File: config.mk
export PLATFORM = asap7
export DESIGN_NAME = seg7_scan_decoder
export DESIGN_NICKNAME = d
export VERILOG_FILES = /design/src/rtl/seg7_scan_decoder.sv
export SDC_FILE = /design/constraint.sdc
export NUM_CORES = 1
export LEC_CHECK = 0
export BUFFER_PORTS_ARGS = -buffer_cell BUFx4_ASAP7_75t_R
export CORE_MARGIN = 1
export CORE_UTILIZATION = 53
export CORNER = BC
export DETAILED_ROUTE_END_ITERATION = 10
export PLACE_DENSITY = 0.78
export SYNTH_ARGS = -nofsm -noshare
export SYNTH_HDL_FRONTEND = slang
export SYNTH_SLANG_ARGS = --single-unit
File: constraint.sdc
# times in ps, capacitances in fF
create_clock -name clk100mhz -period 220 [get_ports clk100mhz]
set_input_delay 55 -clock clk100mhz [delete_from_list [all_inputs] [get_ports clk100mhz]]
set_output_delay 55 -clock clk100mhz [all_outputs]
set_load 3 [all_outputs]
File: src/rtl/seg7_scan_decoder.sv
// Reads back a multiplexed 7-segment scan bus: debounces each scan slot and
// decodes the lit glyph of the selected digit into a per-position hex value.
//
// state  | meaning
// SETTLE | counting identical samples until the pattern is stable long enough
// HOLD   | stable pattern already committed; wait for the bus to change
module seg7_scan_decoder #(
    parameter int STABLE_CYCLES = 4,
    parameter int DIGITS        = 8
) (
    input  logic                  clk100mhz,
    input  logic                  reset,
    input  logic [DIGITS-1:0]     anodes,
    input  logic [7:0]            cathodes,
    input  logic                  clear,
    output logic [4*DIGITS-1:0]   digits,
    output logic [DIGITS-1:0]     dots,
    output logic [DIGITS-1:0]     digit_valid,
    output logic                  frame_done,
    output logic                  glyph_error,
    output logic                  anode_error
);

    localparam int SW = DIGITS + 8;
    localparam logic [7:0] CNT_TC = 8'(STABLE_CYCLES - 2);

    typedef enum logic {SETTLE, HOLD} state_t;

    state_t            state, state_nxt;
    logic [7:0]        cnt, cnt_nxt;
    logic [SW-1:0]     samp, samp_prev;
    logic [DIGITS-1:0] seen, seen_set, low;
    logic [7:0]        s_cath;
    logic [6:0]        seg;
    logic              commit, changed, one_low, multi_low;
    logic              glyph_hit;
    logic [3:0]        glyph_val;

    assign low     = ~samp[SW-1:8];
    assign s_cath  = samp[7:0];
    assign seg     = ~s_cath[6:0];
    assign changed = (samp != samp_prev);

    assign one_low   = (low != '0) && ((low & (low - DIGITS'(1))) == '0);
    assign multi_low = (low != '0) && !one_low;
    assign seen_set  = seen | low;

    always_comb begin
        glyph_hit = 1'b1;
        glyph_val = 4'h0;
        case (seg)
            7'h3F: glyph_val = 4'h0;
            7'h06: glyph_val = 4'h1;
            7'h5B: glyph_val = 4'h2;
            7'h4F: glyph_val = 4'h3;
            7'h66: glyph_val = 4'h4;
            7'h6D: glyph_val = 4'h5;
            7'h7D: glyph_val = 4'h6;
            7'h07: glyph_val = 4'h7;
            7'h7F: glyph_val = 4'h8;
            7'h6F: glyph_val = 4'h9;
            7'h77: glyph_val = 4'hA;
            7'h7C: glyph_val = 4'hB;
            7'h39: glyph_val = 4'hC;
            7'h5E: glyph_val = 4'hD;
            7'h79: glyph_val = 4'hE;
            7'h71: glyph_val = 4'hF;
            default: glyph_hit = 1'b0;
        endcase
    end

    always_comb begin
        state_nxt = state;
        cnt_nxt   = cnt;
        commit    = 1'b0;
        case (state)
            SETTLE: begin
                if (changed) begin
                    cnt_nxt = 8'd0;
                end else begin
                    if (cnt == CNT_TC) begin
                        commit    = 1'b1;
                        state_nxt = HOLD;
                    end
                    if (cnt != 8'hFF) cnt_nxt = cnt + 8'd1;
                end
            end
            HOLD: begin
                if (changed) begin
                    cnt_nxt   = 8'd0;
                    state_nxt = SETTLE;
                end
            end
            default: state_nxt = SETTLE;
        endcase
    end

    always_ff @(posedge clk100mhz or negedge reset) begin
        if (!reset) begin
            state <= SETTLE;
            cnt   <= 8'd0;
        end else if (clear) begin
            state <= SETTLE;
            cnt   <= 8'd0;
        end else begin
            state <= state_nxt;
            cnt   <= cnt_nxt;
        end
    end

    // Sample regs reset to an idle (all-off) bus so nothing bogus commits.
    always_ff @(posedge clk100mhz or negedge reset) begin
        if (!reset) begin
            samp        <= '1;
            samp_prev   <= '1;
            digits      <= '0;
            dots        <= '0;
            digit_valid <= '0;
            seen        <= '0;
            frame_done  <= 1'b0;
            glyph_error <= 1'b0;
            anode_error <= 1'b0;
        end else begin
            samp        <= {anodes, cathodes};
            samp_prev   <= samp;
            frame_done  <= 1'b0;
            glyph_error <= 1'b0;
            anode_error <= 1'b0;
            if (clear) begin
                digits      <= '0;
                dots        <= '0;
                digit_valid <= '0;
                seen        <= '0;
            end else if (commit) begin
                if (multi_low) begin
                    anode_error <= 1'b1;
                end else if (one_low) begin
                    for (int i = 0; i < DIGITS; i++) begin
                        if (low[i]) begin
                            dots[i] <= ~s_cath[7];
                            if (glyph_hit) begin
                                digits[4*i +: 4] <= glyph_val;
                                digit_valid[i]   <= 1'b1;
                            end else if (seg == 7'h00) begin
                                digits[4*i +: 4] <= 4'h0;
                                digit_valid[i]   <= 1'b0;
                            end else begin
                                digit_valid[i]   <= 1'b0;
                                glyph_error      <= 1'b1;
                            end
                        end
                    end
                    if (&seen_set) begin
                        seen       <= '0;
                        frame_done <= 1'b1;
                    end else begin
                        seen <= seen_set;
                    end
                end
            end
        end
    end

endmodule

Word level (Yosys, flattened, before mapping)
Cells that the tools add are included.
- add/sub/neg operators: 2
- multiply operators: 0
- div/mod/pow operators: 0
- order comparisons: 0
- eq/ne operators: 22
- shifts and indexed selects: 0
- mux-type cells: 97
- bitwise operators: 6
- reduce and logical (&&, ||, !) cells: 37
- operators with widths (kind ; number):
    8-bit 2-to-1 mux ; 17
    32-bit 2-to-1 mux ; 4
    7-bit equality test, second input constant ; 12
    1-bit 2-to-1 mux ; 63
    4-bit case mux with 15 select lines ; 1
    4-bit 2-to-1 mux ; 10
    5-bit AND reduction ; 8
    4-bit AND reduction ; 8
    2-bit nonzero test ; 10
    16-bit inequality test ; 1
    8-bit case mux with 2 select lines ; 1
    16-bit OR reduction ; 1
    7-bit by 3-bit equality test with 1-bit output, second input constant ; 2
    7-bit by 6-bit equality test with 1-bit output, second input constant ; 2
    8-bit by 1-bit adder with 8-bit output, second input constant ; 1
    8-bit bitwise AND ; 1
    8-bit by 2-bit equality test with 1-bit output, second input constant ; 1
    8-bit zero test ; 1
    8-bit inequality test, second input constant ; 1
    8-bit inverter ; 1
    8-bit OR ; 1
    8-bit AND reduction ; 1
    8-bit nonzero test ; 1
    8-bit by 1-bit subtractor with 8-bit output, second input constant ; 1
    other kinds (12) ; 14
- flip-flop bits (word level): 100
- bits in latches: 0
- RAM bits: 0
- ROM bits: 0
- input port bits: 19
- output and inout bits: 51
- logic and storage cells: 196
- memories: 0

Longest topological paths before layout
- depth in word-level cells: 35
- gate-level depth with buffers: 10
- depth with buffers taken out: 7

Least setup slack after synthesis
Ideal clock, no wire load.
- path type: flip-flop to flip-flop
- start point: register samp[12]
- end point: register digits[23]
- library setup time: 14.8 ps
- arrival: 233.6 ps
- required time: 205.2 ps
- path slack: -28.4 ps
- stages on the path, launching flop included: 10
- path buffers: 2
- period minus slack after synthesis: 248.4 ps
- cells stage by stage: DFFASRHQNx1 -> XOR2x2 -> OR4x1 -> OR5x1 -> NOR2x1 -> BUFx3 -> AND4x1 -> BUFx3 -> OR2x2 -> AO21x1
- cells in the longest elaborated chain, start to end: 9
- elaborated cells on any way between the ends: 15
- those cells by class: 1 x add/sub; 2 x eq/ne; 2 x mux; 2 x bitwise; 8 x reduce/logical
- RTL lines (element ; line ; text):
    start: declaration ; 31 ; logic [SW-1:0] samp, samp_prev;
    start signal: assignment ; 124 ; samp <= {anodes, cathodes};
    8-bit inverter ; 39 ; assign low = ~samp[SW-1:8];
    8-bit by 1-bit subtractor with 8-bit output ; 44 ; assign one_low = (low != '0) && ((low & (low - DIGITS'(1))) == '0);
    8-bit bitwise AND ; 44 ;
    8-bit zero test ; 44 ;
    1-bit logical AND ; 44 ;
    1-bit zero test ; 45 ; assign multi_low = (low != '0) && !one_low;
    1-bit logical AND ; 45 ;
    2-bit inequality test (no source line) ; n/a ;
    5-bit AND reduction (no source line) * ; n/a ;
    end signal: indexed assignment ; 142 ; digits[4*i +: 4] <= glyph_val;
    end: declaration ; 16 ; output logic [4*DIGITS-1:0] digits,
Mark *: on every way between the ends. The rest lies on a longest branch, timed or not.
A chain may end at the register's enable or synchronous reset.

Worst setup path in the final report
- start point: register samp[9]
- end point: register digits[10]
Same word-level chain as after synthesis.

==> reports/metrics.yaml <==
outcome: "finished, violations left"
violations: "setup timing"
drc: 0
syn_inst: 475
synth_ff_type: "DFFASRHQNx1"
grt_pass1_wl_um: 2510
powerDensity_nw_per_um2: 12200
internal_power_mw: 0.780
fmax_mhz: 3910
holdPathStages: 1
synthToLayoutAreaGrowth_pct: 28.9
r2r_slack_ps: -35
p_leak_nw: 50.5
post-route-min-period_ps: 255
endpoint_kind: "register"
die-area_um2: 190
syn_area_um2: 73.8
hold_path_class: "input pin to register"
grt_pass1_vias: 5012
clkPwrFrac_pct: 33.4
layout.area.seq_um2: 37.9
cp_max_fo: 8
buffer_ports.inserted: 69
num_vias: 5440
rsz0062_at_grt: "true"
peakVddDrop_mv: 4.88
relSlewSlack_pct: 64.3
initial_core_util_pct: 54.0
cts_tree: "done"
avgSynthCellArea_um2: 0.155
cts_buffers: 9
required_ps: 255
final_core_util_pct: 69.6
grt_use_total_pct: 10.2
grt-ovfl-total: 0
maxSlewViolCount: 0
finalCritPeriodShare_pct: 116
ctsRootBufferMaster: "BUFx4"
die_height_um: 13.8
finalClockSkew_ps: 3.61
async_reset_ff_share_pct: 100
io_pins: 70
reg2reg_depth: 9
worstMarginPinSlew_ps: 114
first_iter_violations: 207
nets: 727
cp.arrival_ps: 290
htree_levels: 3
r2r_start: "samp[9]"
ys_seq_area_share_pct: 51.4
routedWlPerCell_um: 1.95
clkLatencyLatePin_ps: 50
placed_area_um2: 91.3
critPathKind: "register to register"
min_from: "anodes[4]"
clkTransAtPathRegs_ps: 20
cts_sinks: 100
seqPwrFrac_pct: 43.5
fillCellCount: 692
dr.pass1.iters: 4
drv_cap: 0
fin_area_um2: 95.1
hold_buffers: 0
dp_cells: 768
synth_warnings: 1
die_x_um: 13.8
finalSetupViolations: 68
wl_um: 1560
p_sw_share_pct: 32.6
hold_viol: 0
detail-route-antenna-nets: 0
critPathLaunchType: "register"
dp_hpwl_um: 1170
crit_start: "samp[9]"
insertedDiodeCount: 0
yosysUniqueCellTypes: 36
gp_congestion: 0.575
hold_slack_ps: 7.10
final_layout_size_suffix_gt1_share_pct: 37.8
detail_route.vias_per_cell: 6.82
final_cells: 798
grt_max_degree: 49
clock_tree.buffer_depth: 2
yosys_register_bits: 100
setup_ws_ps: -35.5
pwr-share-comb_pct: 23.1
row_count: 43
coreArea_um2: 137
multiInputGateArea_um2: 29.9
power_switching_mw: 0.378
Yosys cell counts, drive strengths merged (6+ instances only):
| library cell | number | area share (%) |
|---|---|---|
| OR4 | 16 | 2.2 |
| OR2 | 20 | 2.4 |
| OAI21 | 7 | 1.1 |
| BUF | 31 | 4.4 |
| AO21 | 23 | 2.7 |
| AND2 | 9 | 1.1 |
| AO32 | 7 | 1.1 |
| OR5 | 6 | 0.95 |
| INV | 85 | 5.1 |
| AND4 | 18 | 2.5 |
| XOR2 | 17 | 3.7 |
| NOR3 | 9 | 2.0 |
| NAND2 | 17 | 2.1 |
| OR3 | 12 | 1.4 |
| NOR2 | 15 | 1.9 |
| DFFASRHQN | 100 | 51 |
| AO22 | 18 | 3.5 |
| OA211 | 9 | 1.4 |
| OA21 | 10 | 1.4 |
| AND3 | 13 | 1.5 |
| OAI22 | 17 | 3.4 |
power by group through the flow:
stage	Combinational, mW	Sequential (mW)	Clock (mW)
2_1_floorplan	0.169	0.512	0
3_3_place_gp	0.256	0.518	0
3_5_place_dp	0.259	0.519	0
4_1_cts	0.267	0.504	0.390
5_1_grt	0.279	0.506	0.409
6_report	0.267	0.504	0.386
cell type report:
type	instances	share of cell area, %
Clock inverter	1	0.0767
Tap cell	86	2.64
Sequential cell	100	39.9
Timing Repair Buffer	151	15.7
Inverter	85	4.00
Clock buffer	14	1.67
Tie cell	100	4.60
Multi-Input combinational cell	261	31.4
metrics by stage:
step                TNS (ps)  total power [mW]  setup slack, ps
finish                 -1902              1.16            -35.5
global placement       -1753             0.774            -35.1
global route           -2194              1.19            -39.4
floorplan              -1064             0.681            -25.6
detailed placement     -1864             0.777            -36.4
CTS                    -1525              1.16            -30.2
cells by family (layout without fill, tap and decap cells):
kind of cell	count (synthesis)	count (layout)	share of synthesized area [%]
AOI/OAI and AO/OA	97	98	15.7
xor gates and xnor gates	21	21	4.57
adders and majority gates	1	1	0.178
buffers and inverters	116	251	9.51
DFF	100	100	51.4
other	1	100	0.0593
and+or+nand+nor	139	141	18.6
worst max-delay path, cell delays in order, from the launching register on:
cell,delay [ps]
DFFASRHQNx1,54
BUFx3,20
OR4x1,23
AND3x1,13
OR4x1,32
OA21x2,26
AND4x1,19
BUFx6f,18
OA21x2,21
OAI22x1,11
flip-flops by register name, indices dropped and copies added, names as in the netlist:
name / count
cnt: 8
samp: 16
digit_valid: 8
state: 1
anode_error: 1
frame_done: 1
digits: 32
samp_prev: 16
dots: 8
seen: 8
glyph_error: 1
cells in the final DEF (no fill, tap or decap), types with 5 or more instances in the layout:
| cell | instances |
|---|---|
| NOR3x1 | 9 |
| AND3x1 | 11 |
| OR5x1 | 6 |
| NAND2x1 | 16 |
| AND2x4 | 7 |
| AO21x1 | 23 |
| BUFx6f | 13 |
| DFFASRHQNx1 | 100 |
| AND4x1 | 13 |
| OA211x2 | 9 |
| INVx1 | 80 |
| BUFx4 | 78 |
| OAI22x1 | 17 |
| AND4x2 | 5 |
| OA21x2 | 11 |
| OR4x1 | 16 |
| OR2x2 | 20 |
| XOR2x2 | 17 |
| BUFx3 | 69 |
| AO32x1 | 7 |
| TIEHIx1 | 100 |
| OR3x1 | 12 |
| AO22x2 | 14 |
| OAI21x1 | 7 |
| NOR2x1 | 12 |
final timing paths:
path	to
worst min-delay path	samp[12]
min in group asynchronous	glyph_error
worst max-delay path	digits[10]
worst max register to register	digits[10]
max in group asynchronous	samp[8]
worst min register to register	digits[22]
routing by layer:
metal  share of wire (%)  vias up  wire, um  track usage, %
M7                     0        -         0               0
M3                    52      404       812            21.6
M1                     -     1973         -               -
M5                   3.5        0        55            3.42
M2                    34     2999       529            22.5
M4                    10       64       159            2.53
M6                     0        0         0               0
what timing repair did:
| action | in CTS | in global routing |
|---|---|---|
| resized for setup | 12 | 8 |
| endpoints found under the setup margin | 68 | 68 |
| cloned | 2 | 1 |
| pin swaps | 33 | 24 |
| setup buffers | 11 | 1 |
(Power assumes the default switching activity.)
